<file path="src/rtl/mips_pkg.sv">
// rtl/mips_pkg.sv - shared MIPS opcode/funct constants and fetch FSM encodings
package mips_pkg;

    localparam logic [5:0] OP_RTYPE = 6'h00;
    localparam logic [5:0] OP_J     = 6'h02;
    localparam logic [5:0] OP_BEQ   = 6'h04;
    localparam logic [5:0] OP_ADDI  = 6'h08;
    localparam logic [5:0] OP_ORI   = 6'h0D;
    localparam logic [5:0] FN_ADD   = 6'h20;

    typedef enum logic [1:0] {
        IDLE = 2'b00,
        REQ  = 2'b01,
        WAIT = 2'b10,
        ERR  = 2'b11
    } fetch_state_t;

endpackage

</file>
<file path="src/rtl/pc_next_mux.sv">
// rtl/pc_next_mux.sv - next-PC selection and PC write enable
// Only the PC top nibble and the IR jump index are needed for the jump target.
module pc_next_mux #(
    parameter int WIDTH = 32
) (
    input  logic [3:0]       i_pc_hi,
    input  logic [25:0]      i_ir_index,
    input  logic [WIDTH-1:0] i_alu_result,
    input  logic [WIDTH-1:0] i_alu_out,
    input  logic             i_pc_src,
    input  logic             i_enable_j,
    input  logic             i_pc_write,
    input  logic             i_branch,
    input  logic             i_zero,
    output logic [WIDTH-1:0] o_next_pc,
    output logic             o_pc_en
);

    logic [WIDTH-1:0] w_jump_target;

    assign w_jump_target = {i_pc_hi, {(WIDTH-32){1'b0}}, i_ir_index, 2'b00};

    // enable_j is active-low: a low level overrides the pc_src choice
    always_comb begin
        o_next_pc = i_alu_result;
        if (!i_enable_j) begin
            o_next_pc = w_jump_target;
        end else if (i_pc_src) begin
            o_next_pc = i_alu_out;
        end
    end

    assign o_pc_en = i_pc_write | (i_branch & i_zero);

endmodule

</file>
<file path="src/rtl/fetch_unit.sv">
// rtl/fetch_unit.sv - multicycle MIPS instruction fetch: PC/IR registers and memory handshake
// Fetch FSM runs independently of PC updates; the request address is latched in REQ.
module fetch_unit
    import mips_pkg::*;
#(
    parameter int              WIDTH    = 32,
    parameter logic [WIDTH-1:0] RESET_PC = 32'h0040_0000,
    parameter int              TIMEOUT  = 15
) (
    input  logic             i_clk,
    input  logic             i_rst,
    input  logic             i_fetch_start,
    input  logic             i_pc_write,
    input  logic             i_branch,
    input  logic             i_zero,
    input  logic             i_pc_src,
    input  logic             i_enable_j,
    input  logic [WIDTH-1:0] i_alu_result,
    input  logic [WIDTH-1:0] i_alu_out,
    input  logic [WIDTH-1:0] i_mem_rdata,
    input  logic             i_mem_ready,
    output logic [WIDTH-1:0] o_mem_addr,
    output logic             o_mem_rd,
    output logic [WIDTH-1:0] o_pc,
    output logic [WIDTH-1:0] o_ir,
    output logic [5:0]       o_op,
    output logic [5:0]       o_funct,
    output logic             o_ir_valid,
    output logic             o_busy,
    output logic             o_fetch_err
);

    localparam logic [7:0] CNT_LAST = 8'(TIMEOUT - 1);

    fetch_state_t     r_state;
    logic [WIDTH-1:0] r_pc;
    logic [WIDTH-1:0] r_ir;
    logic [WIDTH-1:0] r_addr;
    logic [7:0]       r_cnt;
    logic             r_mem_rd;
    logic             r_busy;
    logic             r_ir_valid;
    logic             r_fetch_err;

    logic [WIDTH-1:0] w_next_pc;
    logic             w_pc_en;

    pc_next_mux #(
        .WIDTH (WIDTH)
    ) u_pc_next_mux (
        .i_pc_hi      (r_pc[WIDTH-1:WIDTH-4]),
        .i_ir_index   (r_ir[25:0]),
        .i_alu_result (i_alu_result),
        .i_alu_out    (i_alu_out),
        .i_pc_src     (i_pc_src),
        .i_enable_j   (i_enable_j),
        .i_pc_write   (i_pc_write),
        .i_branch     (i_branch),
        .i_zero       (i_zero),
        .o_next_pc    (w_next_pc),
        .o_pc_en      (w_pc_en)
    );

    always_ff @(posedge i_clk) begin
        if (i_rst) begin
            r_state     <= IDLE;
            r_pc        <= RESET_PC;
            r_ir        <= '0;
            r_addr      <= RESET_PC;
            r_cnt       <= '0;
            r_mem_rd    <= 1'b0;
            r_busy      <= 1'b0;
            r_ir_valid  <= 1'b0;
            r_fetch_err <= 1'b0;
        end else begin
            r_ir_valid <= 1'b0;
            if (w_pc_en) begin
                r_pc <= w_next_pc;
            end
            case (r_state)
                IDLE: begin
                    if (i_fetch_start) begin
                        r_state  <= REQ;
                        r_mem_rd <= 1'b1;
                        r_busy   <= 1'b1;
                    end
                end
                REQ: begin
                    r_addr <= r_pc;
                    r_cnt  <= '0;
                    if (i_mem_ready) begin
                        r_ir       <= i_mem_rdata;
                        r_ir_valid <= 1'b1;
                        r_mem_rd   <= 1'b0;
                        r_busy     <= 1'b0;
                        r_state    <= IDLE;
                    end else begin
                        r_state <= WAIT;
                    end
                end
                WAIT: begin
                    if (i_mem_ready) begin
                        r_ir       <= i_mem_rdata;
                        r_ir_valid <= 1'b1;
                        r_mem_rd   <= 1'b0;
                        r_busy     <= 1'b0;
                        r_state    <= IDLE;
                    end else if (r_cnt == CNT_LAST) begin
                        r_fetch_err <= 1'b1;
                        r_mem_rd    <= 1'b0;
                        r_busy      <= 1'b0;
                        r_state     <= ERR;
                    end else begin
                        r_cnt <= r_cnt + 8'd1;
                    end
                end
                default: begin
                    r_mem_rd <= 1'b0;
                    r_busy   <= 1'b0;
                end
            endcase
        end
    end

    // REQ drives the live PC; WAIT holds the address latched at the end of REQ
    assign o_mem_addr  = (r_state == REQ) ? r_pc : r_addr;
    assign o_mem_rd    = r_mem_rd;
    assign o_pc        = r_pc;
    assign o_ir        = r_ir;
    assign o_op        = r_ir[31:26];
    assign o_funct     = r_ir[5:0];
    assign o_ir_valid  = r_ir_valid;
    assign o_busy      = r_busy;
    assign o_fetch_err = r_fetch_err;

endmodule

</file>
<file path="config.mk">
export PLATFORM = ihp-sg13g2
export DESIGN_NAME = fetch_unit
export DESIGN_NICKNAME = d
export VERILOG_FILES = /design/src/rtl/mips_pkg.sv /design/src/rtl/pc_next_mux.sv /design/src/rtl/fetch_unit.sv
export SDC_FILE = /design/constraint.sdc
export NUM_CORES = 1
export LEC_CHECK = 0
export BUFFER_PORTS_ARGS = -buffer_cell sg13g2_buf_1
export CAP_MARGIN = 0
export CORE_MARGIN = 20
export CORE_UTILIZATION = 35
export CTS_BUF_LIST = sg13g2_buf_2 sg13g2_buf_4 sg13g2_buf_8
export DETAILED_ROUTE_END_ITERATION = 8
export PLACE_DENSITY = 0.67
export SETUP_SLACK_MARGIN = 0.1
export SYNTH_ARGS = -nofsm -noshare
export SYNTH_HDL_FRONTEND = slang
export SYNTH_SLANG_ARGS = --single-unit
export TNS_END_PERCENT = 1
</file>
<file path="constraint.sdc">
create_clock -name i_clk -period 1.14 [get_ports i_clk]
set_clock_uncertainty 0.2 [all_clocks]
set_input_delay 0.114 -clock i_clk [delete_from_list [all_inputs] [get_ports i_clk]]
set_output_delay 0.114 -clock i_clk [all_outputs]
set_load 0.03 [all_outputs]
</file>
<file path="ihp-sg13g2_excerpts/config.mk">
# Excerpt of ihp-sg13g2/config.mk
# The design's config.mk overrides what is set with ?=.
export DONT_USE_CELLS += \
sg13g2_lgcp_1 \
sg13g2_sighold \
sg13g2_slgcp_1 \
sg13g2_dfrbp_2
export IO_PLACER_V ?= Metal2
export IO_PLACER_H ?= Metal3
export CORE_MARGIN ?= 17.5
export PLACE_DENSITY ?= 0.65
export MIN_ROUTING_LAYER    ?= Metal2
export MAX_ROUTING_LAYER    ?= Metal5
</file>
<file path="ihp-sg13g2_excerpts/tech.lef">
# Excerpt of ihp-sg13g2/lef/sg13g2_tech.lef
LAYER Metal1
  TYPE ROUTING ;
  DIRECTION HORIZONTAL ;
  PITCH 0.42 ;
  WIDTH 0.16 ;
END Metal1
LAYER Metal2
  TYPE ROUTING ;
  DIRECTION VERTICAL ;
  PITCH 0.48 ;
  WIDTH 0.20 ;
END Metal2
LAYER Metal3
  TYPE ROUTING ;
  DIRECTION HORIZONTAL ;
  PITCH 0.42 ;
  WIDTH 0.20 ;
END Metal3
LAYER Metal4
  TYPE ROUTING ;
  DIRECTION VERTICAL ;
  PITCH 0.48 ;
  WIDTH 0.20 ;
END Metal4
LAYER Metal5
  TYPE ROUTING ;
  DIRECTION HORIZONTAL ;
  PITCH 0.42 ;
  WIDTH 0.20 ;
END Metal5
# Excerpt of ihp-sg13g2/lef/sg13g2_stdcell.lef
SITE CoreSite
  CLASS CORE ;
  SIZE 0.48 BY 3.78 ;
END CoreSite
</file>
<file path="ihp-sg13g2_excerpts/setRC.tcl">
# Excerpt of ihp-sg13g2/setRC.tcl
# kohm/um and pF/um, for estimates until the routed wires are extracted.
set_layer_rc -layer Metal2 -resistance 2.53519E-03 -capacitance 1.69121E-04
set_layer_rc -layer Metal3 -resistance 1.54329E-03 -capacitance 1.82832E-04
set_layer_rc -layer Metal4 -resistance 6.31424E-04 -capacitance 1.66454E-04
set_layer_rc -layer Metal5 -resistance 6.84051E-04 -capacitance 8.57431E-05
set_wire_rc -signal -resistance 2.07259E-03 -capacitance 1.73072E-04
set_wire_rc -clock -resistance 2.48603E-03 -capacitance 1.44812E-04
</file>
<file path="ihp-sg13g2_excerpts/cells.lib">
/* Excerpt of the cell library that the flow read, with its values unchanged. It holds, for a
   selection of cell families, the type with the most total area after synthesis of run 1. Some
   cells of the worst setup path after layout of run 1 are included. Delay tables are given for some
   arcs of that path. The other tables are samples, cut to their first index points. Other cells,
   attributes and tables are omitted. */
/* ihp-sg13g2/lib/sg13g2_stdcell_typ_1p20V_25C.lib */
library (sg13g2_stdcell_typ_1p20V_25C) {
  delay_model : table_lookup;
  capacitive_load_unit (1,pf);
  leakage_power_unit : "1pW";
  time_unit : "1ns";
  voltage_unit : "1V";
  nom_temperature : 25;
  nom_voltage : 1.2;
  operating_conditions (sg13g2_stdcell_typ_1p20V_25C) {
    process : 1;
    temperature : 25;
    voltage : 1.2;
  }
  lu_table_template (TIMING_DELAY_7x7ds1) {
    variable_1 : input_net_transition;
    variable_2 : total_output_net_capacitance;
  }
  power_lut_template (passive_POWER_7x1ds1) {
    variable_1 : input_transition_time;
  }
  cell (sg13g2_a21oi_1) {
    area : 9.072;
    cell_leakage_power : 114.477;
    pin (Y) {
      direction : "output";
      function : "!((A1*A2)+B1)";
      max_capacitance : 0.3;
    }
    pin (A1) {
      direction : "input";
      capacitance : 0.00301392;
      rise_capacitance : 0.00298592;
      fall_capacitance : 0.00304192;
    }
    pin (A2) {
      direction : "input";
      capacitance : 0.00304949;
      rise_capacitance : 0.00309582;
      fall_capacitance : 0.00300316;
    }
    pin (B1) {
      direction : "input";
      capacitance : 0.00287829;
      rise_capacitance : 0.0029488;
      fall_capacitance : 0.00280779;
    }
  }
  cell (sg13g2_buf_8) {
    area : 23.5872;
    pin (X) {
      direction : "output";
      function : "A";
      max_capacitance : 2.4;
      timing () {
        related_pin : "A";
        timing_sense : positive_unate;
        timing_type : combinational;
        cell_fall (TIMING_DELAY_7x7ds1) {
          index_1 ("0.0186, 0.0966, 0.174, 0.3294, 0.6408, 1.263, 2.5074");
          index_2 ("0.001, 0.1872, 0.312, 0.5184, 0.864, 1.44, 2.4");
          values ( \
            "0.0630408, 0.128584, 0.164302, 0.222447, 0.319423, 0.480942, 0.749679", \
            "0.100198, 0.166951, 0.202729, 0.260967, 0.357986, 0.519298, 0.787991", \
            "0.124937, 0.193854, 0.229647, 0.287936, 0.384826, 0.546217, 0.814808", \
            "0.160674, 0.234479, 0.270332, 0.328381, 0.425315, 0.58644, 0.855168", \
            "0.209615, 0.292884, 0.329405, 0.386781, 0.483137, 0.643491, 0.912004", \
            "0.270826, 0.368124, 0.405768, 0.465241, 0.5607, 0.720198, 0.98756", \
            "0.347584, 0.465706, 0.509064, 0.569767, 0.666411, 0.82741, 1.09411" \
          );
        }
      }
    }
    pin (A) {
      direction : "input";
      capacitance : 0.00856578;
      rise_capacitance : 0.00870885;
      fall_capacitance : 0.00842272;
    }
  }
  cell (sg13g2_dfrbpq_1) {
    area : 48.9888;
    cell_leakage_power : 510.516;
    pin (Q) {
      direction : "output";
      function : "IQ";
      max_capacitance : 0.3;
    }
    pin (CLK) {
      direction : "input";
      capacitance : 0.00276968;
      rise_capacitance : 0.00296935;
      fall_capacitance : 0.00253673;
      internal_power () {
        rise_power (passive_POWER_7x1ds1) {
          index_1 ("0.0186, 0.0966, 0.174");
          values ( \
            "0.0110468, 0.0106605, 0.0106869" \
          );
        }
      }
    }
    pin (D) {
      direction : "input";
      capacitance : 0.00141962;
      rise_capacitance : 0.00140953;
      fall_capacitance : 0.00142972;
    }
    pin (RESET_B) {
      direction : "input";
      capacitance : 0.00508666;
      rise_capacitance : 0.00509659;
      fall_capacitance : 0.00507838;
    }
    ff (IQ,IQN) {
      clear : "RESET_B'";
      clocked_on : "CLK";
      next_state : "D";
    }
  }
  cell (sg13g2_mux2_1) {
    area : 18.144;
    cell_leakage_power : 246.339;
    pin (X) {
      direction : "output";
      function : "(!S*A0)+(S*A1)";
      max_capacitance : 0.3;
    }
    pin (A0) {
      direction : "input";
      capacitance : 0.00278055;
      rise_capacitance : 0.00282301;
      fall_capacitance : 0.00273808;
    }
    pin (A1) {
      direction : "input";
      capacitance : 0.00288461;
      rise_capacitance : 0.0029269;
      fall_capacitance : 0.00284232;
    }
    pin (S) {
      direction : "input";
      capacitance : 0.00505031;
      rise_capacitance : 0.00509659;
      fall_capacitance : 0.00500403;
    }
  }
  cell (sg13g2_nand2_1) {
    area : 7.2576;
    cell_leakage_power : 81.2456;
    pin (Y) {
      direction : "output";
      function : "!(A*B)";
      max_capacitance : 0.3;
    }
    pin (A) {
      direction : "input";
      capacitance : 0.00288593;
      rise_capacitance : 0.00292764;
      fall_capacitance : 0.00284422;
    }
    pin (B) {
      direction : "input";
      capacitance : 0.00297812;
      rise_capacitance : 0.00309603;
      fall_capacitance : 0.0028602;
    }
  }
  cell (sg13g2_nand2b_2) {
    area : 14.5152;
    pin (Y) {
      direction : "output";
      function : "!(!A_N*B)";
      max_capacitance : 0.6;
      timing () {
        related_pin : "A_N";
        timing_sense : positive_unate;
        timing_type : combinational;
        cell_fall (TIMING_DELAY_7x7ds1) {
          index_1 ("0.0186, 0.0966, 0.174, 0.3294, 0.6408, 1.263, 2.5074");
          index_2 ("0.001, 0.0468, 0.078, 0.1296, 0.216, 0.36, 0.6");
          values ( \
            "0.0842136, 0.188233, 0.254974, 0.364938, 0.548765, 0.855287, 1.36588", \
            "0.122387, 0.226631, 0.293458, 0.40356, 0.587554, 0.894106, 1.40512", \
            "0.148539, 0.254066, 0.320917, 0.431082, 0.615266, 0.92166, 1.43262", \
            "0.18721, 0.295218, 0.362141, 0.472347, 0.656424, 0.963047, 1.47398", \
            "0.240283, 0.354225, 0.421262, 0.53126, 0.715459, 1.02227, 1.53309", \
            "0.305728, 0.43165, 0.497936, 0.608675, 0.79228, 1.09934, 1.60973", \
            "0.386684, 0.53154, 0.601177, 0.71073, 0.894434, 1.20021, 1.71059" \
          );
        }
      }
    }
    pin (A_N) {
      direction : "input";
      capacitance : 0.00219968;
      rise_capacitance : 0.00223209;
      fall_capacitance : 0.00216728;
    }
    pin (B) {
      direction : "input";
      capacitance : 0.00561566;
      rise_capacitance : 0.00570838;
      fall_capacitance : 0.00552294;
    }
  }
  cell (sg13g2_nor2b_1) {
    area : 9.072;
    cell_leakage_power : 130.258;
    pin (Y) {
      direction : "output";
      function : "!(A+!B_N)";
      max_capacitance : 0.3;
    }
    pin (A) {
      direction : "input";
      capacitance : 0.00292348;
      rise_capacitance : 0.00299738;
      fall_capacitance : 0.00284958;
    }
    pin (B_N) {
      direction : "input";
      capacitance : 0.00226593;
      rise_capacitance : 0.00229613;
      fall_capacitance : 0.00223574;
    }
  }
}
</file>
Cells and area after synthesis of run 1, for the excerpt's cell types
{"cell": "dfrbpq_1", "n": 109, "area_um2": 5339.8}
{"cell": "a21oi_1", "n": 97, "area_um2": 880.0}
{"cell": "nand2_1", "n": 91, "area_um2": 660.4}
{"cell": "mux2_1", "n": 32, "area_um2": 580.6}
{"cell": "nor2b_1", "n": 61, "area_um2": 553.4}
{"cell": "buf_8", "n": 10, "area_um2": 235.9}
{"cell": "nand2b_2", "n": 2, "area_um2": 29.0}
{"cell": "other types (24)", "n": 208, "area_um2": 2088.2}
{"cell": "all cells", "n": 610, "area_um2": 10367.3}

Cell delays on the worst setup path of the routed design of run 1
Extracted parasitics: loads include the wires, and delays are computed at the effective capacitance, not at the whole load.
{"block": "layout_path_start", "kind": "reg-to-output", "launch_clock_arrival_ns": 0.2380}
{"cell": "dfrbpq_1", "pins": "CLK to Q", "edges": "rise to fall", "wire_delay_in_ns": 0.0000, "input_slew_ns": 0.0349, "load_pF": 0.0075, "cell_delay_ns": 0.1782}
{"cell": "nand2b_2", "pins": "A_N to Y", "edges": "fall to fall", "wire_delay_in_ns": 0.0000, "input_slew_ns": 0.0322, "load_pF": 0.0216, "cell_delay_ns": 0.1375}
{"cell": "buf_8", "pins": "A to X", "edges": "fall to fall", "wire_delay_in_ns": 0.0003, "input_slew_ns": 0.0799, "load_pF": 0.0824, "cell_delay_ns": 0.1201}
{"cell": "buf_8", "pins": "A to X", "edges": "fall to fall", "wire_delay_in_ns": 0.0014, "input_slew_ns": 0.0469, "load_pF": 0.0468, "cell_delay_ns": 0.0925}
{"cell": "mux2_2", "pins": "S to X", "edges": "fall to fall", "wire_delay_in_ns": 0.0008, "input_slew_ns": 0.0326, "load_pF": 0.0148, "cell_delay_ns": 0.1587}
{"cell": "buf_8", "pins": "A to X", "edges": "fall to fall", "wire_delay_in_ns": 0.0002, "input_slew_ns": 0.0526, "load_pF": 0.0368, "cell_delay_ns": 0.0915}
{"block": "layout_path_end", "arrival_ns": 1.0204, "required_time_ns": 0.8260, "setup_slack_ns": -0.1944}

==> impl_results.md, run 1 <==
- Status: finished, violations left
- Failing checks: fanout limit, setup timing
- Tapcells: 0
- GP Congestion: 0.551
- Post-route Metal2 wirelength: 15.7 mm
- Placed Cells incl. Taps: 974
- Compound-Gate Fraction of Synth Area: 14.1%
- Peak VDD IR: 0.0167 V
- Root Driver: buf_8
- I/O pin total: 217
- Initial core utilization: 36.3%
- Cells after Synth: 610
- Slew @ Worst Pin: 0.249 ns
- Leakage: 0.932 uW
- Highest Clock Rate: 749 MHz
- Clock power share: 22.9%
- CP Max Fanout: 8
- Unrepaired setup endpoints after global routing: yes
- Worst-path clk slew: 0.03 ns
- Crit-path cells: nand2b_2 -> buf_8 -> buf_8 -> mux2_2 -> buf_8
- Routed WL: 27.6 mm
- Worst Setup End Kind: output port
- NetSw: 1680 uW
- Syn avg cell area: 17.0 um2
- Min cycle time layout: 1.33 ns
- Sequential cell fraction of total power: 61.8%
- Routed via count: 5,346
- Synthesized cell area: 10,400 um2
- Max stage delay on crit path: 0.18 ns
- Die area: 45,000 um2
- Grt total ovfl: 0
- Core area: 28,600 um2
- Nets: 1,166
- Avg WL per Cell: 26.0 um
- Fin. max-slew vios: 0
- Worst setup margin: -0.194 ns
- Die Span X: 212 um
- Metal4 WL: 865 um
- CTS tree: done
- Startpoint types: flip-flop
- Global-route wire length before repair: 41.4 mm
- Worst slack on hold paths: 0.00324 ns
- Worst Path Required: 0.83 ns
- Metal3 routed WL: 11.1 mm
- PwrDens: 572 nW/um2
- Mux cell area share after synthesis: 5.60%
- Post-DP HPWL: 21.5 mm
- Logic pwr share: 15.3%
- Relative slew slack: 90.1%
- Vias in the first global route: 5,634
- ANT nets after route: 0
- Cell Int Power: 7100 uW
- Synth Flop Type: dfrbpq_1
- Distinct cells, synth: 31
- Max-cap viol count: 0
- Sequential fraction of the synthesis area: 51.5%
- Port bufs: 216
- Initial antenna violation count: 0
- Switching fraction of total power: 19.1%
- Final Hold Fails: 0
- Crit share post-route: 117%
- TritonCTS Buffers: 17
- Ratio of cells with drive above 1 in the final layout: 22.4%
- Cell Count, Final, Fillers Out: 1,062
- Post-synthesis simple-gate area fraction: 21.8%
- Antenna Cells: 0
- Main combinational cell family by area after synthesis: simple AND/OR/NAND/NOR gates
- Fill cells: 1,612
- Pre-Repair DR Iteration Count: 5
- Vias per inst: 5.03
- GRT Total Usage: 8.28%
- Buf/Inv on CP: 3
- FP Rows: 44
- Max-fanout violation count: 1
- Arr. time, crit path: 1.02 ns
- Most common cell on crit path: buf_8
- Largest net degree at the start of global routing: 17
- Worst Hold Class: input port to flip-flop
- Clock Path Buffers: 2
- Crit path max-delay family: buffers and inverters
- Synth Register Bits: 109
- Clk sinks: 109
- DR iter-0 viols: 245
- Chip Height: 212 um
- Endpoints failing setup: 74
- Syn. warnings: 1
- Slowest CP cell: dfrbpq_1
- Crit Path Class: flip-flop to output port
- Skew-Pair Late Insertion Delay: 0.24 ns
- Area delta synth->final: 48.2%
- XOR/XNOR share of the synthesized area: 0.560%
- CTS H-Tree Depth: 4
- Place WS: -0.0433 ns
- DR DRC count: 0
==> per-layer routing <==
layer | share of wire (%) | vias to the layer above | global-route usage (%)
Metal4 | 3.1 | 0 | 0.257
Metal5 | 0 | - | 0
Metal1 | - | 2893 | -
Metal3 | 40 | 93 | 11.8
Metal2 | 57 | 2360 | 22.3
==> area by class of cell <==
cell class / count / area (um2) / area share (%)
clock inverter: 3 / 16.3 / 0.106
multi-input combinational: 439 / 4540 / 29.5
timing repair buffer: 384 / 4270 / 27.8
inverter: 1 / 5.44 / 0.0354
clock buffer: 17 / 401 / 2.61
tie: 109 / 791 / 5.15
sequential: 109 / 5340 / 34.8
==> registers in the layout, indices dropped and copies added (netlist names) <==
name,count
r_state,2
o_pc,32
o_fetch_err,1
o_busy,1
o_ir_valid,1
o_ir,32
r_addr,32
r_cnt,8
==> final timing paths <==
kind                            startpoint                        to  cells after the start  slack [ns]
setup / recovery   r_state[1]$_SDFFE_PP0P_             o_mem_addr[8]                      5       -0.19
hold / removal                       i_rst     r_cnt[1]$_SDFFE_PP0P_                      2       0.003
setup reg to reg   r_state[1]$_SDFFE_PP0P_     o_ir[23]$_SDFFE_PP0P_                      8       -0.11
hold reg to reg   o_fetch_err$_SDFFE_PP0P_  o_fetch_err$_SDFFE_PP0P_                      2        0.08
==> worst register-to-register path, stage by stage (launching register included) <==
cell and delay [ns]:
dfrbpq_1 0.18, buf_1 0.08, buf_2 0.10, nor2b_2 0.04, o21ai_1 0.12, buf_4 0.16
buf_2 0.10, nand2_1 0.07, a21oi_2 0.08
==> layout by cell type, fill, tap and decap left out, drive strengths merged, types with 4 or more instances in the layout <==
| cell | n |
|---|---|
| nor3 | 8 |
| o21ai | 4 |
| a21oi | 129 |
| dlygate4sd3 | 57 |
| dfrbpq | 109 |
| buf | 344 |
| mux2 | 32 |
| inv | 4 |
| a22oi | 4 |
| and2 | 4 |
| nor2 | 42 |
| nor2b | 65 |
| tiehi | 109 |
| nand2 | 122 |
| nand2b | 10 |
==> per-stage QoR <==
step	util (%)	cell area, um2	total power [uW]	setup TNS [ns]
2_1_floorplan	-	11200	6150	-0.159
3_3_place_gp	46.6	13300	6580	-0.232
3_5_place_dp	46.6	13300	6590	-1.13
4_1_cts	53.3	15200	8830	-8.43
5_1_grt	53.7	15400	9090	-13.83
6_report	53.7	15400	8780	-8.61
==> cell usage after synthesis, types with 7 or more instances <==
library cell	number	area, um2
buf_8	10	236
a21oi_1	97	880
nand2_1	91	660
nor3_1	7	63.5
nor2_1	41	298
a21oi_2	32	464
dfrbpq_1	109	5340
buf_1	34	247
nand2b_1	8	72.6
nand2_2	31	337
nor2b_1	61	553
mux2_1	32	581
buf_2	12	109
==> power by group through the flow <==
stage          sequential [uW]  combinational (uW)  clock, uW
6_report                  5430                1340       2010
5_1_grt                   5440                1460       2190
4_1_cts                   5430                1320       2080
3_5_place_dp              5480                1110          0
3_3_place_gp              5470                1100          0
2_1_floorplan             5560                 592          0
==> timing repair <==
action	in CTS	in global routing
hold buffers	57	0
endpoints found under the setup margin	107	112
cloned	0	0
resized for setup	114	18
hold endpoints to repair	50	0
setup buffers	5	6
pin swaps	22	0
==> logic make-up (layout without fill, tap and decap cells) <==
logic type | count (synthesis) | count (layout)
AO/OA/AOI/OAI | 140 | 140
XOR/XNOR | 4 | 4
buffers and inverters | 61 | 405
flip-flops | 109 | 109
multiplexers | 32 | 32
other | 1 | 109
AND/OR/NAND/NOR | 263 | 263
Power figures use the tool's default switching activity.
==> run 2, diff against run 1 <==
--- a/config.mk
+++ b/config.mk
@@ -5,13 +5,14 @@
 export SDC_FILE = /design/constraint.sdc
 export NUM_CORES = 1
 export LEC_CHECK = 0
+export ABC_AREA = 1
 export BUFFER_PORTS_ARGS = -buffer_cell sg13g2_buf_1
 export CAP_MARGIN = 0
 export CORE_MARGIN = 20
 export CORE_UTILIZATION = 35
 export CTS_BUF_LIST = sg13g2_buf_2 sg13g2_buf_4 sg13g2_buf_8
 export DETAILED_ROUTE_END_ITERATION = 8
-export PLACE_DENSITY = 0.67
+export PLACE_DENSITY = 0.68
 export SETUP_SLACK_MARGIN = 0.1
 export SYNTH_ARGS = -nofsm -noshare
 export SYNTH_HDL_FRONTEND = slang
==> run 2 against run 1 <==
- the run still ends with fanout limit, setup timing unresolved
- clock power grew 12%
- global-route usage is 0.91 points higher
- first-iteration DRC count rose by 30%
- setup slack worse by 0.024 ns
- via count is 18% higher
- sequential power is 4.1% higher
- core utilization rose by 5.8 points
- sequential share of layout area is 2.8 points lower
- hold slack gained 0.013 ns
- combinational power increased by 56%
==> impl_results.md, run 2 <==
- WHS Path Cells: 4 (+2)
- TritonCTS Buffers: 17 (unchanged)
- Crit path depth: 6 (+1)
- PwrDens: 598 nW/um2 (+4.5%)
- Highest Clock Rate: 736 MHz (-1.7%)
- Fin. max-slew vios: 0 (unchanged)
- Largest net degree at the start of global routing: 17 (unchanged)
- Root Driver: buf_8
- Worst Path Required: 0.83 ns (about the same)
- Arr. time, crit path: 1.04 ns (+0.02 ns)
- Max stage delay on crit path: 0.20 ns (+0.02 ns)
- Die Span X: 209 um (-1.4%)
- Synthesized cell area: 10,000 um2 (-3.4%)
- Top cell type's share of synthesized area: 53.3% (+1.8 points)
- Most instantiated cells after synthesis: nand2_1 (116), a21oi_1 (112), dfrbpq_1 (109)
- Max-cap viol count: 0 (unchanged)
- Worst r2r src: r_state[0]$_SDFFE_PP0P_
- Chip Height: 209 um (-1.4%)
- Ratio of cells with drive above 1 in the final layout: 20.2% (-2.2 points)
- Skew-Pair Late Insertion Delay: 0.24 ns (about the same)
- Worst Hold Class: input port to flip-flop
- Synth Register Bits: 109 (unchanged)
- Port bufs: 216 (unchanged)
- Crit-path cells: nor2_2 -> buf_8 -> buf_8 -> nand2_1 -> nand2_2 -> buf_8
- Crit Path Class: flip-flop to output port
- Crit share post-route: 119% (+2.1 points)
- Tapcells: 0 (unchanged)
- Failing checks: fanout limit, setup timing
- Endpoints failing setup: 76 (+2.7%)
- Initial antenna violation count: 0 (unchanged)
- Synth Flop Type: dfrbpq_1
- Clock Path Buffers: 2 (unchanged)
- I/O pin total: 217 (unchanged)
- Commonest non-fill, non-tap cells in the layout: buf_1 (266), tiehi (109), a21oi_1 (105), dfrbpq_1 (105), dlygate4sd3_1 (98)
- Sequential fraction of the synthesis area: 53.3% (+1.8 points)
- Design Area, Final: 16,700 um2 (+8.9%)
- GP Congestion: 0.584 (+6.0%)
- Buf/Inv on CP: 3 (unchanged)
- Final Hold Fails: 0 (unchanged)
- Most numerous cell in the Yosys netlist: nand2_1
- Post-DP HPWL: 22.0 mm (+2.5%)
- Initial core utilization: 35.6% (-0.65 points)
- Unrepaired setup endpoints after global routing: yes
- Synth top area cells: dfrbpq_1 (53%), a21oi_1 (10%), nand2_1 (8.4%)
- Global-route wire length before repair: 45.6 mm (+10%)
- Syn avg cell area: 15.0 um2 (-12%)
- DR iter-0 viols: 319 (+30%)
- Worst-path clk slew: 0.03 ns (about the same)
- FP Rows: 44 (unchanged)
- Vias per inst: 5.20 (+3.3%)
- Status: finished, violations left
- Distinct cells, synth: 22 (-29%)
- Slew @ Worst Pin: 0.185 ns (-0.0636 ns)
- Pre-Repair DR Iteration Count: 4 (-1)
- Nets: 1,310 (+12%)
- Crit path max-delay family: simple AND/OR/NAND/NOR gates
- Slowest CP cell: dfrbpq_2
- DR DRC count: 0 (unchanged)
- CTS H-Tree Depth: 4 (unchanged)
- Min cycle time layout: 1.36 ns (+0.0237 ns)
- Clk sinks: 109 (unchanged)
- Worst reg2reg path depth: 10 (+2)
- Worst Setup End Kind: output port
- Yosys top cell by area: dfrbpq_1
- HP Start: i_enable_j
- Max-fanout violation count: 1 (unchanged)
- Avg WL per Cell: 25.4 um (-2.4%)
- Routed WL: 30.9 mm (+12%)
- CP Max Fanout: 7 (-1)
- Leakage: 0.858 uW (-8.0%)
- Peak VDD IR: 0.0136 V (-19%)
- Grt total ovfl: 0 (unchanged)
- Cells after Synth: 667 (+9.3%)
- Area delta synth->final: 67.1%
- Syn. warnings: 1 (unchanged)
- Commonest non-fill, non-tap cell in the layout: buf_1
- Vias in the first global route: 6,387 (+13%)
- Antenna Cells: 0 (unchanged)
- Most common cell on crit path: buf_8
- Relative slew slack: 92.6% (+2.5 points)
- Post-route setup TNS: -10.89 ns (-2.28 ns)
- Placed inst area: 13,500 um2 (+1.5%)
- Die area: 43,700 um2 (-2.8%)
- Launch point of the worst path: r_state[1]$_SDFFE_PP0P_
- ANT nets after route: 0 (unchanged)
- Worst setup margin: -0.218 ns (-0.0237 ns)
- Startpoint types: flip-flop
- CTS tree: done
- GRT Total Usage: 9.19% (+0.91 points)
- Routed via count: 6,331 (+18%)
- Core area: 28,100 um2 (-1.7%)
-- run 2: cell count changes in the layout (fill, tap and decap cells not counted), moves of 29 or more --
cell / before / now
buf_1: 237 / 266
dlygate4sd3_1: 57 / 98
inv_1: 4 / 67
mux2_2: 29 / 0
nand2_1: 77 / 42
nand2_2: 45 / 77
nand2b_1: 8 / 57
nand3_1: 3 / 36
nor2b_1: 50 / 6
o21ai_1: 4 / 40
-- run 2: timing repair --
| action | in CTS | in global routing |
|---|---|---|
| endpoints found under the setup margin | 108 | 108 |
| pin swaps | 2 | 10 |
| hold buffers | 98 | 0 |
| resized for setup | 110 | 104 |
| endpoints found under the hold margin | 67 | 0 |
| setup buffers | 1 | 4 |
-- run 2: final timing paths --
kind,to,slack [ns]
worst max register to register,o_ir[15]$_SDFFE_PP0P_,-0.19
worst min-delay path,o_pc[5]$_SDFFE_PP0P_,0.02
worst min register to register,o_fetch_err$_SDFFE_PP0P_,0.09
worst max-delay path,o_mem_addr[17],-0.22
-- run 2: metrics by stage --
step	power, uW	util [%]	setup WS (ns)	cells	hold WS [ns]
5_1_grt	10400	59.5	-0.305	1218	0.0126
3_3_place_gp	7210	48.1	-0.0856	1082	0.0742
4_1_cts	9850	57.5	-0.228	1214	0.00224
3_5_place_dp	7220	48.1	-0.0919	1083	0.0781
6_report	10000	59.5	-0.218	1218	0.0166
2_1_floorplan	6520	-	0.0290	775	0.0340
-- run 2: layout make-up --
cell class	instances	area (um2)
clock buffer	29	510
clock inverter	3	16.3
fill	1431	11400
inverter	74	435
multi-input combinational	424	4110
sequential	109	5350
tie	109	791
timing repair buffer	470	5520
-- run 2: tightest hold or removal path: stages --
cell and delay, ns:
buf_1 0.08, buf_8 0.10, nand3_1 0.05, a221oi_1 0.07
-- run 2: kinds of logic (layout without fill, tap and decap cells) --
group,count (synthesis),after routing,share of synthesized area (%)
muxes,1,1,0.181
DFF,109,109,53.3
other,1,109,0.0725
and+or+nand+nor,245,245,20.1
AOI/OAI and AO/OA,178,178,17.5
buffers and inverters,133,576,8.83
-- run 2: layer usage --
layer / GRT usage (%) / wire [um]
Metal5: 0 / 13
Metal4: 1.46 / 2180
Metal3: 12.8 / 12000
Metal2: 24.0 / 16700
-- run 2: where the power goes --
part / internal (uW) / switching (uW)
sequential: 5510 / 143
clock: 1300 / 960
combinational: 998 / 1100
==> run 3, diff against run 2 <==
--- a/config.mk
+++ b/config.mk
@@ -8,6 +8,7 @@
 export ABC_AREA = 1
 export BUFFER_PORTS_ARGS = -buffer_cell sg13g2_buf_1
 export CAP_MARGIN = 0
+export CORE_ASPECT_RATIO = 0.7
 export CORE_MARGIN = 20
 export CORE_UTILIZATION = 35
 export CTS_BUF_LIST = sg13g2_buf_2 sg13g2_buf_4 sg13g2_buf_8
==> constraint.sdc (replaced) <==
create_clock -name i_clk -period 1.14 [get_ports i_clk]
set_clock_uncertainty 0.2 [all_clocks]
set_input_delay 0.171 -clock i_clk [delete_from_list [all_inputs] [get_ports i_clk]]
set_output_delay 0.171 -clock i_clk [all_outputs]
set_load 0.03 [all_outputs]
==> run 3 against run 2 <==
- the run still ends with fanout limit, setup timing unresolved
- via count decreased by 6.4%
- register-to-register slack gained 0.06 ns
- design area down 3.8%
- core utilization decreased by 0.90 points
- non-clock buffer count shrank 33
==> impl_results.md, run 3 (synthesis gave the netlist of run 2 again) <==
- GP Congestion: 0.567 (-3.0%)
- Pre-Repair DR Iteration Count: 5 (+1)
- CP Max Fanout: 5 (-2)
- FP Rows: 36 (-18%)
- Nets: 1,277 (-2.5%)
- Relative slew slack: 91.8% (-0.84 points)
- Min cycle time layout: 1.35 ns (-0.00364 ns)
- Avg WL per Cell: 25.0 um (-1.4%)
- Worst slack on hold paths: 0.0121 ns (-0.00448 ns)
- DR iter-0 viols: 269 (-16%)
- GRT Total Usage: 8.81% (-0.39 points)
- Worst Path Required: 0.77 ns (-0.06 ns)
- Tapcells: 0 (unchanged)
- Clock Path Buffers: 2 (unchanged)
- Ratio of cells with drive above 1 in the final layout: 22.2% (+2.0 points)
- Metal4 WL: 715 um (-67%)
- Arr. time, crit path: 0.98 ns (-0.06 ns)
- Crit-path cells: inv_2 -> nor2_2 -> buf_8 -> buf_8 -> mux2_2 -> buf_8
- Port bufs: 216 (unchanged)
- Die Span X: 242 um (+16%)
- Worst Setup End Kind: output port
- Status: finished, violations left
- Antenna Cells: 0 (unchanged)
- Grt total ovfl: 0 (unchanged)
- Core Util, Final: 58.6% (-0.90 points)
- Highest Clock Rate: 738 MHz (+0.27%)
- Vias per inst: 5.00 (-3.8%)
- Die area: 44,000 um2 (+0.49%)
- Design Area, Final: 16,100 um2 (-3.8%)
- Crit share post-route: 119% (-0.32 points)
- Flop-to-flop setup slack: -0.13 ns (+0.06 ns)
- Commonest non-fill, non-tap cells in the layout: buf_1 (241), tiehi (109), a21oi_1 (105)
- Unrepaired setup endpoints after global routing: yes
- Fin. max-slew vios: 0 (unchanged)
- Startpoint types: flip-flop
- CTS tree: done
- Routed WL: 29.7 mm (-4.0%)
- Slew @ Worst Pin: 0.206 ns (+0.0210 ns)
- Peak VDD IR: 0.00884 V (-35%)
- Max-fanout violation count: 1 (unchanged)
- Endpoints failing setup: 74 (-2.6%)
- Vias in the first global route: 6,150 (-3.7%)
- PwrDens: 614 nW/um2 (+2.8%)
- ANT nets after route: 0 (unchanged)
- Post-route Metal2 wirelength: 16.1 mm (-3.9%)
- Initial core utilization: 36.5% (+0.87 points)
- Leakage: 0.830 uW (-3.3%)
- Buf/Inv on CP: 4 (+1)
- HP Start: i_alu_out[16]
- Commonest non-fill, non-tap cell in the layout: buf_1
- Root Driver: buf_8
- Skew-Pair Late Insertion Delay: 0.23 ns (about the same)
- CTS H-Tree Depth: 4 (unchanged)
- Crit Path Class: flip-flop to output port
- Worst-path clk slew: 0.04 ns (about the same)
- TritonCTS Buffers: 17 (unchanged)
- I/O pin total: 217 (unchanged)
- Launch point of the worst path: r_state[0]$_SDFFE_PP0P_
- Area delta synth->final: 60.7%
- Placed inst area: 13,600 um2 (+0.43%)
- Clk sinks: 109 (unchanged)
- Worst Hold Class: input port to flip-flop
- Final Hold Fails: 0 (unchanged)
- Initial antenna violation count: 0 (unchanged)
- Crit path max-delay family: buffers and inverters
- Core area: 27,400 um2 (-2.4%)
- Chip Height: 182 um (-13%)
- Failing checks: fanout limit, setup timing
- Largest net degree at the start of global routing: 17 (unchanged)
- DR DRC count: 0 (unchanged)
- Most common cell on crit path: buf_8
- Worst r2r src: r_state[0]$_SDFFE_PP0P_
- Worst setup margin: -0.215 ns (+0.00365 ns)
- Max-cap viol count: 0 (unchanged)
- Slowest CP cell: dfrbpq_1
- Global-route wire length before repair: 44.1 mm (-3.3%)
- Metal3 routed WL: 12.9 mm (+7.3%)
- Post-DP HPWL: 22.8 mm (+3.4%)
- Max stage delay on crit path: 0.19 ns (about the same)
- Routed via count: 5,928 (-6.4%)
## run 3: area by class of cell
class / instances / area, um2
clock buffers: 29 / 510
clock inverters: 3 / 16.3
fillers: 1489 / 11300
inverters: 74 / 439
multi-input cells: 424 / 4100
flip-flops and latches: 109 / 5350
tie cells: 109 / 791
repair buffers: 437 / 4880
## run 3: worst min-delay path: cells and delay by family
family	cells	cell delay [ns]
AO/OA/AOI/OAI	1	0.06
buffers and inverters	1	0.05
AND/OR/NAND/NOR	2	0.13
## run 3: per-layer routing
layer	part of all wire, %	GRT usage (%)	vias up
Metal5	0	0	-
Metal4	2.4	0.0985	0
Metal3	43	13.9	100
Metal2	54	22.0	2641
Metal1	-	-	3187
## run 3: what timing repair did
action / in CTS / in global routing
endpoints found under the hold margin: 53 / 1
hold buffers: 67 / 1
setup endpoints to repair: 111 / 151
setup buffers: 2 / 0
pin swaps: 6 / 18
gates resized for setup: 132 / 69
cloned: 0 / 0
## run 3: stage by stage
step | setup TNS, ns | setup slack (ns) | std cells | power, uW
finish | -8.72 | -0.215 | 1185 | 9880
global route | -14.03 | -0.268 | 1185 | 10200
CTS | -10.29 | -0.231 | 1184 | 9840
detailed placement | -6.99 | -0.152 | 1083 | 7240
global placement | -6.09 | -0.122 | 1083 | 7220
floorplan | 0 | 0.0293 | 775 | 6540
## run 3: final timing paths
path / end / depth (start not counted)
setup reg to reg: o_ir[27]$_SDFFE_PP0P_ / 9
hold / removal: o_pc[16]$_SDFFE_PP0P_ / 4
setup / recovery: o_mem_addr[22] / 6
hold reg to reg: o_fetch_err$_SDFFE_PP0P_ / 2
## run 3: power by group
part           switching (uW)  internal [uW]
sequential                140           5510
combinational            1070            897
clock                     970           1300
